===== src/rtl/asi_pkg.sv =====
// Shared types for the ASI user-port arbiter.
// Arbiter FSM states, owner tags and the arbitration mode constants.
package asi_pkg;

    typedef enum logic [1:0] {
        IDLE,
        WOWN,
        ROWN
    } arb_st_e;

    typedef enum logic {
        OWN_W,
        OWN_R
    } owner_e;

    localparam int ARB_WPRI = 0;
    localparam int ARB_RPRI = 1;
    localparam int ARB_RR   = 2;

endpackage


===== src/rtl/asi_arb_if.sv =====
// User-side bundle between asi_w/asi_r and the arbiter.
// master: write/read paths (requests, beats); slave: arbiter (grants).
interface asi_arb_if #(
    parameter int AXI_AW     = 40,
    parameter int AXI_DW     = 128,
    parameter int AXI_WSTRBW = AXI_DW / 8
) ();

    logic                  usr_wrequest;
    logic                  usr_wgrant;
    logic [AXI_AW-1:0]     usr_waddr;
    logic [AXI_DW-1:0]     usr_wdata;
    logic [AXI_WSTRBW-1:0] usr_wstrb;
    logic                  usr_we;
    logic                  usr_wlast;

    logic                  usr_rrequest;
    logic                  usr_rgrant;
    logic [AXI_AW-1:0]     usr_raddr;
    logic                  usr_re;
    logic                  usr_rlast;

    modport master (
        output usr_wrequest, usr_waddr, usr_wdata, usr_wstrb,
        output usr_we, usr_wlast,
        output usr_rrequest, usr_raddr, usr_re, usr_rlast,
        input  usr_wgrant, usr_rgrant
    );

    modport slave (
        input  usr_wrequest, usr_waddr, usr_wdata, usr_wstrb,
        input  usr_we, usr_wlast,
        input  usr_rrequest, usr_raddr, usr_re, usr_rlast,
        output usr_wgrant, usr_rgrant
    );

endinterface


===== src/rtl/asi_arb.sv =====
// Burst-granular arbiter for the single user memory port (usr_clk domain).
// Ports: clk, rst_n (async low); usr (asi_arb_if.slave: requests, beats,
// grants); mem_addr/mem_wdata/mem_be/mem_we/mem_re (muxed memory port);
// arb_busy (grant active); err_ungranted (sticky enable-without-grant).
module asi_arb
    import asi_pkg::*;
#(
    parameter int AXI_AW     = 40,
    parameter int AXI_DW     = 128,
    parameter int AXI_WSTRBW = AXI_DW / 8,
    parameter int ARB_MODE   = ARB_WPRI,
    parameter int STARVE_MAX = 4,
    parameter int STARVE_W   = $clog2(STARVE_MAX + 1)
) (
    input  logic                  clk,
    input  logic                  rst_n,
    asi_arb_if.slave              usr,
    output logic [AXI_AW-1:0]     mem_addr,
    output logic [AXI_DW-1:0]     mem_wdata,
    output logic [AXI_WSTRBW-1:0] mem_be,
    output logic                  mem_we,
    output logic                  mem_re,
    output logic                  arb_busy,
    output logic                  err_ungranted
);

    // STARVE_MAX=0 gives a zero-width counter; keep one bit that never moves.
    localparam int CW = (STARVE_W > 0) ? STARVE_W : 1;
    localparam logic [CW-1:0] SMAX = CW'(STARVE_MAX);
    localparam arb_st_e HI_ST = (ARB_MODE == ARB_RPRI) ? ROWN : WOWN;
    localparam arb_st_e LO_ST = (ARB_MODE == ARB_RPRI) ? WOWN : ROWN;

    arb_st_e       state;
    arb_st_e       state_d;
    logic [CW-1:0] starve_cnt;
    logic [CW-1:0] starve_d;
    owner_e        last_owner;
    owner_e        last_d;
    logic          err_d;
    logic          dec;
    logic          wgrant;
    logic          rgrant;

    function automatic arb_st_e pick(
        input logic          wreq,
        input logic          rreq,
        input logic [CW-1:0] cnt,
        input owner_e        last
    );
        arb_st_e win;
        win = IDLE;
        if (wreq && !rreq) begin
            win = WOWN;
        end else if (rreq && !wreq) begin
            win = ROWN;
        end else if (wreq && rreq) begin
            if (ARB_MODE == ARB_RR) begin
                win = (last == OWN_W) ? ROWN : WOWN;
            end else if (STARVE_MAX != 0 && cnt == SMAX) begin
                win = LO_ST;
            end else begin
                win = HI_ST;
            end
        end
        return win;
    endfunction

    // Grants come straight from the state flops: requests may depend on them.
    assign wgrant         = (state == WOWN);
    assign rgrant         = (state == ROWN);
    assign usr.usr_wgrant = wgrant;
    assign usr.usr_rgrant = rgrant;
    assign arb_busy       = (state != IDLE);

    always_comb begin
        dec      = 1'b0;
        state_d  = state;
        starve_d = starve_cnt;
        last_d   = last_owner;

        // Owner's last beat is a decision point, so the handover has no bubble.
        unique case (state)
            WOWN:    dec = usr.usr_we & usr.usr_wlast;
            ROWN:    dec = usr.usr_re & usr.usr_rlast;
            default: dec = 1'b1;
        endcase

        if (dec) begin
            state_d = pick(usr.usr_wrequest, usr.usr_rrequest,
                           starve_cnt, last_owner);
            if (ARB_MODE != ARB_RR) begin
                if (state_d == LO_ST) begin
                    starve_d = '0;
                end else if (state_d == HI_ST && usr.usr_wrequest &&
                             usr.usr_rrequest && starve_cnt != SMAX) begin
                    starve_d = starve_cnt + CW'(1);
                end
            end
            if (state_d != IDLE) begin
                last_d = (state_d == WOWN) ? OWN_W : OWN_R;
            end
        end
    end

    assign err_d = err_ungranted
                 | (usr.usr_we & ~wgrant)
                 | (usr.usr_re & ~rgrant);

    always_ff @(posedge clk or negedge rst_n) begin
        if (!rst_n) begin
            state         <= IDLE;
            starve_cnt    <= '0;
            last_owner    <= OWN_R;
            err_ungranted <= 1'b0;
        end else begin
            state         <= state_d;
            starve_cnt    <= starve_d;
            last_owner    <= last_d;
            err_ungranted <= err_d;
        end
    end

    assign mem_we    = usr.usr_we & wgrant;
    assign mem_re    = usr.usr_re & rgrant;
    assign mem_be    = mem_we ? usr.usr_wstrb : '0;
    assign mem_wdata = wgrant ? usr.usr_wdata : '0;

    always_comb begin
        mem_addr = '0;
        unique case (1'b1)
            wgrant:  mem_addr = usr.usr_waddr;
            rgrant:  mem_addr = usr.usr_raddr;
            default: mem_addr = '0;
        endcase
    end

endmodule


===== src/flat_wrapper.sv =====
// flat-port wrapper written by rule: the top's interface ports become plain ports
module asi_arb_flat import asi_pkg::*;
#(
    parameter int AXI_AW     = 40,
    parameter int AXI_DW     = 128,
    parameter int AXI_WSTRBW = AXI_DW / 8,
    parameter int ARB_MODE   = ARB_WPRI,
    parameter int STARVE_MAX = 4,
    parameter int STARVE_W   = $clog2(STARVE_MAX + 1)
)
  (clk, rst_n, mem_addr, mem_wdata, mem_be, mem_we, mem_re, arb_busy, err_ungranted, usr_usr_wrequest, usr_usr_waddr, usr_usr_wdata, usr_usr_wstrb, usr_usr_we, usr_usr_wlast, usr_usr_rrequest, usr_usr_raddr, usr_usr_re, usr_usr_rlast, usr_usr_wgrant, usr_usr_rgrant);
  asi_arb_if #(.AXI_AW(AXI_AW), .AXI_DW(AXI_DW), .AXI_WSTRBW(AXI_WSTRBW)) usr_i ();
  input  logic clk;
  input  logic rst_n;
  output logic [AXI_AW-1:0] mem_addr;
  output logic [AXI_DW-1:0] mem_wdata;
  output logic [AXI_WSTRBW-1:0] mem_be;
  output logic mem_we;
  output logic mem_re;
  output logic arb_busy;
  output logic err_ungranted;
  input wire logic [$bits(usr_i.usr_wrequest)-1:0] usr_usr_wrequest;
  input wire logic [$bits(usr_i.usr_waddr)-1:0] usr_usr_waddr;
  input wire logic [$bits(usr_i.usr_wdata)-1:0] usr_usr_wdata;
  input wire logic [$bits(usr_i.usr_wstrb)-1:0] usr_usr_wstrb;
  input wire logic [$bits(usr_i.usr_we)-1:0] usr_usr_we;
  input wire logic [$bits(usr_i.usr_wlast)-1:0] usr_usr_wlast;
  input wire logic [$bits(usr_i.usr_rrequest)-1:0] usr_usr_rrequest;
  input wire logic [$bits(usr_i.usr_raddr)-1:0] usr_usr_raddr;
  input wire logic [$bits(usr_i.usr_re)-1:0] usr_usr_re;
  input wire logic [$bits(usr_i.usr_rlast)-1:0] usr_usr_rlast;
  output wire logic [$bits(usr_i.usr_wgrant)-1:0] usr_usr_wgrant;
  output wire logic [$bits(usr_i.usr_rgrant)-1:0] usr_usr_rgrant;
  assign usr_i.usr_wrequest = usr_usr_wrequest;
  assign usr_i.usr_waddr = usr_usr_waddr;
  assign usr_i.usr_wdata = usr_usr_wdata;
  assign usr_i.usr_wstrb = usr_usr_wstrb;
  assign usr_i.usr_we = usr_usr_we;
  assign usr_i.usr_wlast = usr_usr_wlast;
  assign usr_i.usr_rrequest = usr_usr_rrequest;
  assign usr_i.usr_raddr = usr_usr_raddr;
  assign usr_i.usr_re = usr_usr_re;
  assign usr_i.usr_rlast = usr_usr_rlast;
  assign usr_usr_wgrant = usr_i.usr_wgrant;
  assign usr_usr_rgrant = usr_i.usr_rgrant;
  asi_arb #(.AXI_AW(AXI_AW), .AXI_DW(AXI_DW), .AXI_WSTRBW(AXI_WSTRBW), .ARB_MODE(ARB_MODE), .STARVE_MAX(STARVE_MAX), .STARVE_W(STARVE_W)) u_core (.clk(clk), .rst_n(rst_n), .usr(usr_i), .mem_addr(mem_addr), .mem_wdata(mem_wdata), .mem_be(mem_be), .mem_we(mem_we), .mem_re(mem_re), .arb_busy(arb_busy), .err_ungranted(err_ungranted));
endmodule

===== config.mk =====
export PLATFORM = ihp-sg13g2
export DESIGN_NAME = asi_arb_flat
export DESIGN_NICKNAME = d
export VERILOG_FILES = /design/src/rtl/asi_pkg.sv /design/src/rtl/asi_arb_if.sv /design/src/rtl/asi_arb.sv /design/src/flat_wrapper.sv
export SDC_FILE = /design/constraint.sdc
export NUM_CORES = 1
export LEC_CHECK = 0
export ABC_CLOCK_PERIOD_IN_PS = 2230
export BUFFER_PORTS_ARGS = -buffer_cell sg13g2_buf_2
export CORE_MARGIN = 25
export CORE_UTILIZATION = 27
export DETAILED_ROUTE_END_ITERATION = 10
export PLACE_DENSITY = 0.92
export SYNTH_ARGS = -nofsm -noshare
export SYNTH_HDL_FRONTEND = slang
export SYNTH_SLANG_ARGS = --single-unit

===== constraint.sdc =====
create_clock -name clk -period 2.23 [get_ports clk]
set_input_delay 0.223 -clock clk [delete_from_list [all_inputs] [get_ports clk]]
set_output_delay 0.223 -clock clk [all_outputs]
set_load 0.005 [all_outputs]

==> flow_metrics.env, run 1 <==
export IMPL_yosys_warnings=1
export IMPL_taps=0
export IMPL_fanout_violations=0
export IMPL_slowest_stage="dfrbpq_1"
export IMPL_critPathRequiredTime_ns=2.01
export IMPL_max_freq_mhz=638.4
export IMPL_ys_types=20
export IMPL_syn_area_mm2=0.002787
export IMPL_cp_max_fo=7
export IMPL_ys_seq_area_share_pct=10.55
export IMPL_h_tree_depth=1
export IMPL_worstSetupEndpointType="output pin"
export IMPL_chipHeight_um=151.6
export IMPL_cap_violations=0
export IMPL_maxSlewHeadroom_pct=85.84
export IMPL_vias_per_cell=4.985
export IMPL_grt_pass1_wl_mm=35.70
export IMPL_route_detailed_drc=0
export IMPL_critPathBufInv=5
export IMPL_period_minus_slack_ns=1.566
export IMPL_clock_latency_ns=0.16
export IMPL_finalCritPeriodShare_pct=70.24
export IMPL_vias=3634
export IMPL_synth_top_cell_area_share_pct=48.20
export IMPL_synth_seq_cells=6
export IMPL_synth_area_leaders="and2_1 48%, a22oi_1 16%, dfrbpq_1 11%, inv_1 8.4%, buf_2 3.9%"
export IMPL_postCtsHoldBufs=0
export IMPL_dr_wl_metal4_mm=1.314
export IMPL_antenna_cells=0
export IMPL_gr_total_overflow=0
export IMPL_core_rowCount=26
export IMPL_grt_pass1_vias=3456
export IMPL_rsz0062_at_grt="no"
export IMPL_initial_core_util_pct=28.13
export IMPL_grt_usage_pct=15.22
export IMPL_wl_per_cell_um=38.00
export IMPL_ir_drop_mv=2.620
export IMPL_cts_tree="done"
export IMPL_tns_ns=0
export IMPL_final_common_cell="buf_2"
export IMPL_syn_num_nets=523
export IMPL_grt_max_degree=9
export IMPL_wl_metal2_mm=11.59
export IMPL_clk_pin_slew_ns=0.03
export IMPL_crit_top_cell="buf_1"
export IMPL_place_port_buffers=421
export IMPL_pre_cts_slack_ns=0.8306
export IMPL_ioPinCount=422
export IMPL_dr_wl_metal3_mm=14.80
export IMPL_wl_mm=27.70
export IMPL_hpwl_mm=26.24
export IMPL_max_slew_worst_pin_slew_ns=0.3551
export IMPL_finalClockSkew_ns=0.001030
export IMPL_postCtsSetupBuffers=0
export IMPL_powerDensity_mw_per_mm2=283.5
export IMPL_min_path_type="primary input to flip-flop"
export IMPL_ctsResizeCount=0
export IMPL_drv_slew=0
export IMPL_layout_drive_gt1_share_pct=58.30
export IMPL_cts_buffers=3
export IMPL_p_leak_nw=262.9
export IMPL_clockBufferDepth=2
export IMPL_critPathKind="flip-flop to output pin"
export IMPL_run_status="finished clean"
export IMPL_setup_ws_ns=0.6636
export IMPL_mostFrequentLayoutCells="421 x buf_2, 148 x and2_1, 43 x inv_1, 41 x a22oi_1, 39 x buf_1"
export IMPL_ant_nets=0
export IMPL_synthCells=291
export IMPL_start_kind="flip-flop"
export IMPL_yosysTopAreaCell="and2_1"
export IMPL_setup_viol=0
export IMPL_final_nets=963
export IMPL_hold_viol=0
export IMPL_max_stage_delay_ns=0.19
export IMPL_worstPathCellList="nor2b_1, buf_1, buf_1, buf_1, buf_1, and2_1, buf_2"
export IMPL_syn_to_final_growth_pct=141.2
export IMPL_drtIter0Drc=276
export IMPL_cts_root_buf="buf_4"
export IMPL_dieWidth_um=151.6
export IMPL_firstDrtPassIters=4
export IMPL_antenna_found_initial=0
export IMPL_avgSynthCellArea_um2=9.577
export IMPL_clkSinkCount=6
export IMPL_die_area_mm2=0.02298
export IMPL_critical_path_top_delay_family="buffers and inverters"
export IMPL_core_area_mm2=0.009907
export IMPL_arrival_ns=1.34
export IMPL_place_congestion=0.8135
export IMPL_total_power_mw=1.906
## cell type report
cell class,instances,area (um2)
fillers,532,3184
multi-input cells,216,2041
repair buffers,460,4102
clock buffers,3,43.55
flip-flops and latches,6,293.9
inverters,44,241.3
## stage by stage
| stage | hold WS (ns) | std cells | area [um2] | util, % |
|---|---|---|---|---|
| floorplan | 0.2943 | 291 | 2787 | - |
| global placement | 0.3007 | 726 | 6679 | 67.42 |
| global route | 0.2718 | 729 | 6722 | 67.86 |
| detailed placement | 0.3045 | 726 | 6679 | 67.42 |
| finish | 0.2705 | 729 | 6722 | 67.86 |
| CTS | 0.2698 | 729 | 6722 | 67.86 |
## layer usage
layer   part of all wire [%]  vias up  track usage, %
Metal5                     0        -               0
Metal1                     -     1787               -
Metal2                    42     1673           32.95
Metal4                   4.7        0          0.2906
Metal3                    53      174           28.06
## registers in the layout (all words and copies together) (netlist names)
signal	cells
u_core.err_ungranted	1
u_core.starve_cnt	3
u_core.state	2
## logic make-up (layout without fill, tap and decap cells)
group / after synthesis / after routing / share of synthesized area (%)
AOI/OAI and AO/OA: 49 / 49 / 18.90
buffers and inverters: 69 / 507 / 16.22
DFF: 6 / 6 / 10.55
muxes: 1 / 1 / 0.6514
and+or+nand+nor: 166 / 166 / 53.68
## cells in the mapped netlist
library cell,instances
buf_4,1
buf_2,12
inv_2,1
o21ai_1,3
a21oi_1,3
nand2b_1,3
inv_1,43
nor2b_1,3
a221oi_1,1
and2_1,148
dfrbpq_1,6
a22oi_1,41
a21o_1,1
nand2_1,3
nor2_1,4
nand4_1,1
mux2_1,1
nand3_1,1
buf_1,12
or2_1,3
## final timing paths
path | slack, ns | startpoint | end | cells after the start
min in group asynchronous | 0.29 | rst_n | u_core.starve_cnt[2] | 1
worst min register to register | 0.32 | u_core.err_ungranted | u_core.err_ungranted | 1
max in group asynchronous | 1.92 | rst_n | u_core.state[0] | 1
worst min-delay path | 0.27 | usr_usr_rrequest | u_core.state[1] | 2
worst max register to register | 1.10 | u_core.state[0] | u_core.starve_cnt[1] | 5
worst max-delay path | 0.66 | u_core.state[0] | mem_wdata[82] | 7
## power by group
group          switching, mW  total (mW)  internal (mW)
sequential            0.0206       0.206          0.186
combinational          0.800        1.63          0.826
clock                 0.0247      0.0738         0.0489
total                  0.845        1.91           1.06
Note: power is estimated with default switching activity, not from simulation.
==> inputs of run 2 (changes only) <==
ABC_AREA = 1   (was unset)
ABC_CLOCK_PERIOD_IN_PS = 1600   (was 2230)
PLACE_DENSITY = 0.87   (was 0.92)
clock period = 1.6 ns   (was 2.23 ns; I/O delays follow)
==> run 2 against run 1 <==
Compared with the run above: hold slack got worse by 0.072 ns; critical path depth stayed put; die area rose by 7.8%; first-iteration DRC count is 2.2% lower; register-to-register slack worse by 0.56 ns; global-route usage shrank 1.5 points; area after synthesis up 12%; sequential cell count did not move; highest routed layer unchanged; synthesized cell count up 17%; sequential power is 45% higher; cell count is 6.7% higher; clock skew increased by 0.0026 ns.
==> flow_metrics.env, run 2 <==
export IMPL_max_stage_delay_ns=0.20
export IMPL_period_minus_slack_ns=1.366
export IMPL_synth_most_common_cell="nor2b_1"
export IMPL_design_area_mm2=0.006991
export IMPL_drtIter0Drc=270
export IMPL_post_dp_cell_area_mm2=0.006947
export IMPL_drv_slew=0
export IMPL_wl_mm=26.72
export IMPL_cp_max_fo=8
export IMPL_p_leak_nw=326.8
export IMPL_start_kind="flip-flop"
export IMPL_intPower_mw=1.654
export IMPL_switching_power_mw=1.669
export IMPL_ys_types=17
export IMPL_clkSinkCount=6
export IMPL_route_detailed_drc=0
export IMPL_syn_num_nets=572
export IMPL_tns_ns=0
export IMPL_regMostFlops="u_core.starve_cnt"
export IMPL_cap_violations=0
export IMPL_clk_pin_slew_ns=0.03
export IMPL_synth_top_cell_area_share_pct=41.93
export IMPL_finalNonFillerCells=778
export IMPL_grt_usage_pct=13.76
export IMPL_ioPinCount=422
export IMPL_antenna_cells=0
export IMPL_place_congestion=0.7763
export IMPL_place_port_buffers=421
export IMPL_synth_seq_cells=6
export IMPL_core_rowCount=28
export IMPL_layout_drive_gt1_share_pct=55.53
export IMPL_clockBufferDepth=2
export IMPL_cts_root_buf="buf_4"
export IMPL_hold_viol=0
export IMPL_finalClockSkew_ns=0.003609
export IMPL_worstSetupEndpointType="output pin"
export IMPL_ctsResizeCount=0
export IMPL_largest_reg_flops=3
export IMPL_core_area_mm2=0.01128
export IMPL_postCtsHoldBufs=0
export IMPL_syn_to_final_growth_pct=124.4
export IMPL_final_nets=1012
export IMPL_pre_cts_slack_ns=0.3905
export IMPL_firstDrtPassIters=4
export IMPL_crit_top_cell="buf_1"
export IMPL_ant_nets=0
export IMPL_largestRegisters="u_core.starve_cnt x3, u_core.state x2, u_core.err_ungranted x1"
export IMPL_fanout_violations=0
export IMPL_yosys_warnings=1
export IMPL_slowest_stage="dfrbpq_1"
export IMPL_grt_pass1_wl_mm=34.24
export IMPL_run_status="finished clean"
export IMPL_grt_max_degree=9
export IMPL_taps=0
export IMPL_total_power_mw=3.324
export IMPL_postCtsSetupBuffers=0
export IMPL_ys_seq_area_share_pct=9.435
export IMPL_synthFlopType="dfrbpq_1"
export IMPL_clock_latency_ns=0.16
export IMPL_die_area_mm2=0.02478
export IMPL_synthCells=340
export IMPL_swShare_pct=50.22
export IMPL_critPathKind="flip-flop to output pin"
export IMPL_mostFrequentLayoutCells="421 x buf_2, 144 x nor2b_1, 56 x nand2_1, 46 x inv_1, 41 x o21ai_1"
export IMPL_initial_core_util_pct=27.62
export IMPL_arrival_ns=1.21
export IMPL_rsz0062_at_grt="no"
export IMPL_gr_total_overflow=0
export IMPL_cts_tree="done"
export IMPL_max_freq_mhz=731.8
export IMPL_maxSlewHeadroom_pct=93.14
export IMPL_cts_buffers=3
export IMPL_chipHeight_um=157.4
export IMPL_setup_ws_ns=0.2336
export IMPL_power_frac_comb_pct=88.0
export IMPL_vias_per_cell=4.681
export IMPL_wl_per_cell_um=34.34
export IMPL_vias=3642
export IMPL_synth_area_leaders="nor2b_1 42%, nand2_1 13%, o21ai_1 12%, dfrbpq_1 9.4%, inv_1 8.0%"
export IMPL_worstPathCellList="inv_1, nor2_2, inv_2, buf_1, buf_1, o21ai_1, buf_2"
export IMPL_antenna_found_initial=0
export IMPL_numPlacedInstances=775
export IMPL_syn_area_mm2=0.003115
export IMPL_finalCritPeriodShare_pct=85.40
export IMPL_hpwl_mm=25.11
export IMPL_yosysTopAreaCell="nor2b_1"
export IMPL_dieWidth_um=157.4
export IMPL_setup_viol=0
export IMPL_powerDensity_mw_per_mm2=475.5
export IMPL_final_common_cell="buf_2"
export IMPL_min_path_type="primary input to flip-flop"
export IMPL_netlist_top_cells_count="144 x nor2b_1, 56 x nand2_1, 46 x inv_1"
export IMPL_h_tree_depth=1
export IMPL_max_slew_worst_pin_slew_ns=0.1721
export IMPL_critPathRequiredTime_ns=1.44
export IMPL_avgSynthCellArea_um2=9.163
export IMPL_grt_pass1_vias=3618
export IMPL_p_clk_share_pct=3.0
export IMPL_seqPwrFrac_pct=9.0
export IMPL_ir_drop_mv=6.542
run 2: cell count changes in the layout (fill, tap and decap cells not counted), moves of 4 or more:
cell,before,now
nor2b_1,3,144
and2_1,148,0
o21ai_1,3,41
nand2_1,3,56
nand3_1,1,5
a22oi_1,41,1
run 2: final cells by class:
class / instances / area, um2
fill: 650 / 4287
timing repair buffer: 459 / 4111
multi-input combinational: 262 / 2277
sequential: 6 / 293.9
inverter: 48 / 264.9
clock buffer: 3 / 43.55
run 2: worst max-delay path, delay by kind of cell, from the launching register on:
kind,cells,cell delay (ns)
AOI/OAI and AO/OA,1,0.14
and+or+nand+nor,1,0.11
buffers and inverters,5,0.61
DFF,1,0.20
run 2: per-layer routing:
layer   routed length, um  global-route usage, %
Metal4                962                 0.5645
Metal5                  0                      0
Metal3              15040                  26.74
Metal2              10710                  27.64
run 2: path summary, 6_finish.rpt:
check,end,start,slack [ns],depth (start not counted)
min in group asynchronous,u_core.starve_cnt[0],rst_n,0.23,1
worst min-delay path,u_core.state[0],usr_usr_wrequest,0.20,3
max in group asynchronous,u_core.state[0],rst_n,1.35,1
worst max-delay path,mem_addr[13],u_core.state[0],0.23,7
worst max register to register,u_core.starve_cnt[0],u_core.state[0],0.54,9
worst min register to register,u_core.starve_cnt[2],u_core.starve_cnt[2],0.32,2
run 2: power by group through the flow:
stage / logic (mW) / clock network [mW] / registers [mW]
floorplan: 1.22 / 0 / 0.294
global route: 3.21 / 0.110 / 0.304
CTS: 2.93 / 0.103 / 0.299
detailed placement: 2.92 / 0 / 0.301
finish: 2.92 / 0.101 / 0.299
global placement: 2.84 / 0 / 0.300
run 2: cells by family after synthesis:
kind of cell,after synthesis,share of synthesized area [%]
and+or+nand+nor,218,60.22
buffers and inverters,72,17.47
AOI/OAI and AO/OA,44,12.87
DFF,6,9.435
run 2: through the flow:
stage,utilization (%),hold slack [ns]
finish,61.99,0.1985
global route,61.99,0.2164
CTS,61.99,0.1977
detailed placement,61.60,0.3096
global placement,61.60,0.3053
floorplan,-,0.2570
==> inputs of run 3 (changes only) <==
RECOVER_POWER = 25   (was unset)
==> run 3 against run 2 <==
Compared with the run above: critical path depth unchanged; sequential share of layout area is essentially flat; largest power group unchanged; critical path type unchanged; sequential power barely moved; highest routed layer unchanged.
==> flow_metrics.env, run 3 (synthesis gave the netlist of run 2 again) <==
export IMPL_clockBufferDepth=2
export IMPL_postCtsSetupBuffers=0
export IMPL_drtIter0Drc=249
export IMPL_place_congestion=0.7763
export IMPL_max_freq_mhz=715.4
export IMPL_clkSinkCount=6
export IMPL_powerDensity_mw_per_mm2=473.1
export IMPL_ctsResizeCount=0
export IMPL_initial_core_util_pct=27.62
export IMPL_chipHeight_um=157.4
export IMPL_place_port_buffers=421
export IMPL_critPathRequiredTime_ns=1.44
export IMPL_cts_root_buf="buf_4"
export IMPL_dr_wl_metal3_mm=15.01
export IMPL_max_stage_delay_ns=0.20
export IMPL_grt_usage_pct=13.76
export IMPL_design_area_mm2=0.006913
export IMPL_wl_mm=26.67
export IMPL_taps=0
export IMPL_critPathBufInv=5
export IMPL_max_slew_worst_pin_slew_ns=0.1747
export IMPL_critical_path_top_delay_family="buffers and inverters"
export IMPL_wl_per_cell_um=34.28
export IMPL_tns_ns=0
export IMPL_pre_cts_slack_ns=0.3905
export IMPL_vias_per_cell=4.692
export IMPL_vias=3650
export IMPL_ioPinCount=422
export IMPL_syn_to_final_growth_pct=121.9
export IMPL_hpwl_mm=25.11
export IMPL_dr_wl_metal4_mm=1.091
export IMPL_p_leak_nw=326.7
export IMPL_core_area_mm2=0.01128
export IMPL_finalCritPeriodShare_pct=87.36
export IMPL_critPathKind="flip-flop to output pin"
export IMPL_firstDrtPassIters=4
export IMPL_multi_input_area_mm2=0.002266
export IMPL_setup_ws_ns=0.2023
export IMPL_cts_tree="done"
export IMPL_setup_viol=0
export IMPL_fillers=671
export IMPL_min_path_type="primary input to flip-flop"
export IMPL_wl_metal2_mm=10.56
export IMPL_grt_pass1_wl_mm=34.24
export IMPL_fanout_violations=0
export IMPL_post_dp_cell_area_mm2=0.006947
export IMPL_h_tree_depth=1
export IMPL_start_kind="flip-flop"
export IMPL_dieWidth_um=157.4
export IMPL_cts_buffers=3
export IMPL_drv_slew=0
export IMPL_rsz0062_at_grt="no"
export IMPL_antenna_cells=0
export IMPL_worstPathCellList="inv_1, nor2_2, inv_1, buf_1, buf_1, o21ai_1, buf_2"
export IMPL_layout_drive_gt1_share_pct=50.39
export IMPL_maxSlewHeadroom_pct=93.03
export IMPL_ir_drop_mv=6.799
export IMPL_ant_nets=0
export IMPL_cap_violations=0
export IMPL_slowest_stage="dfrbpq_1"
export IMPL_arrival_ns=1.24
export IMPL_regMostFlops="u_core.starve_cnt"
export IMPL_largest_reg_flops=3
export IMPL_clock_latency_ns=0.15
export IMPL_gr_total_overflow=0
export IMPL_fin_util_pct=61.29
export IMPL_final_nets=1012
export IMPL_cp_max_fo=8
export IMPL_die_area_mm2=0.02478
export IMPL_clk_pin_slew_ns=0.03
export IMPL_grt_max_degree=9
export IMPL_final_common_cell="buf_2"
export IMPL_grt_pass1_vias=3618
export IMPL_topRoutingLayerUsed="Metal4"
export IMPL_mostFrequentLayoutCells="385 x buf_2, 144 x nor2b_1, 73 x buf_1, 59 x nand2_1, 47 x inv_1"
export IMPL_route_detailed_drc=0
export IMPL_finalClockSkew_ns=0.002665
export IMPL_total_power_mw=3.270
export IMPL_antenna_found_initial=0
export IMPL_postCtsHoldBufs=0
export IMPL_hold_viol=0
export IMPL_worstSetupEndpointType="output pin"
export IMPL_largestRegisters="u_core.starve_cnt x3, u_core.state x2, u_core.err_ungranted x1"
export IMPL_run_status="finished clean"
export IMPL_core_rowCount=28
export IMPL_regArea_um2=293.9
export IMPL_period_minus_slack_ns=1.398
## run 3: changes by cell type in the layout (fill, tap and decap cells not counted)
cell,change
buf_1,+36
buf_2,-36
inv_1,+1
inv_2,-1
nand2_1,+3
nand2_2,-3
## run 3: final timing paths
path	startpoint	endpoint	slack, ns	cells past startpoint
max in group asynchronous	rst_n	u_core.state[0]	1.28	1
max	u_core.state[0]	mem_addr[13]	0.20	7
max reg2reg	u_core.state[0]	u_core.starve_cnt[0]	0.42	9
min in group asynchronous	rst_n	u_core.starve_cnt[0]	0.29	1
min reg2reg	u_core.starve_cnt[2]	u_core.starve_cnt[2]	0.32	2
min	usr_usr_wrequest	u_core.state[0]	0.20	3
## run 3: final cells by class
class	instances	area share [%]
clock buffers	3	0.6299
flip-flops and latches	6	4.252
multi-input cells	262	32.78
repair buffers	459	58.53
inverters	48	3.806
## run 3: through the flow
stage	cells	hold slack (ns)
floorplan	340	0.2570
global placement	775	0.3053
detailed placement	775	0.3096
CTS	778	0.1977
global route	778	0.2164
finish	778	0.1987
## run 3: worst register-to-register path, stage by stage (launching register included)
cell      delay, ns
dfrbpq_1       0.20
inv_1          0.06
nor2_2         0.09
inv_1          0.14
buf_1          0.17
nand2_1        0.06
nand2_1        0.14
nand2_1        0.10
nand2_1        0.06
nand2_1        0.03
## run 3: power by group
part	switching [mW]	internal, mW
combinational	1.60	1.27
sequential	0.0298	0.269
clock	0.0317	0.0681
total	1.66	1.61
## run 3: routing by layer
metal | vias up | GRT usage (%)
Metal1 | 1892 | -
Metal2 | 1623 | 27.64
Metal3 | 135 | 26.74
Metal4 | 0 | 0.5645
Metal5 | - | 0
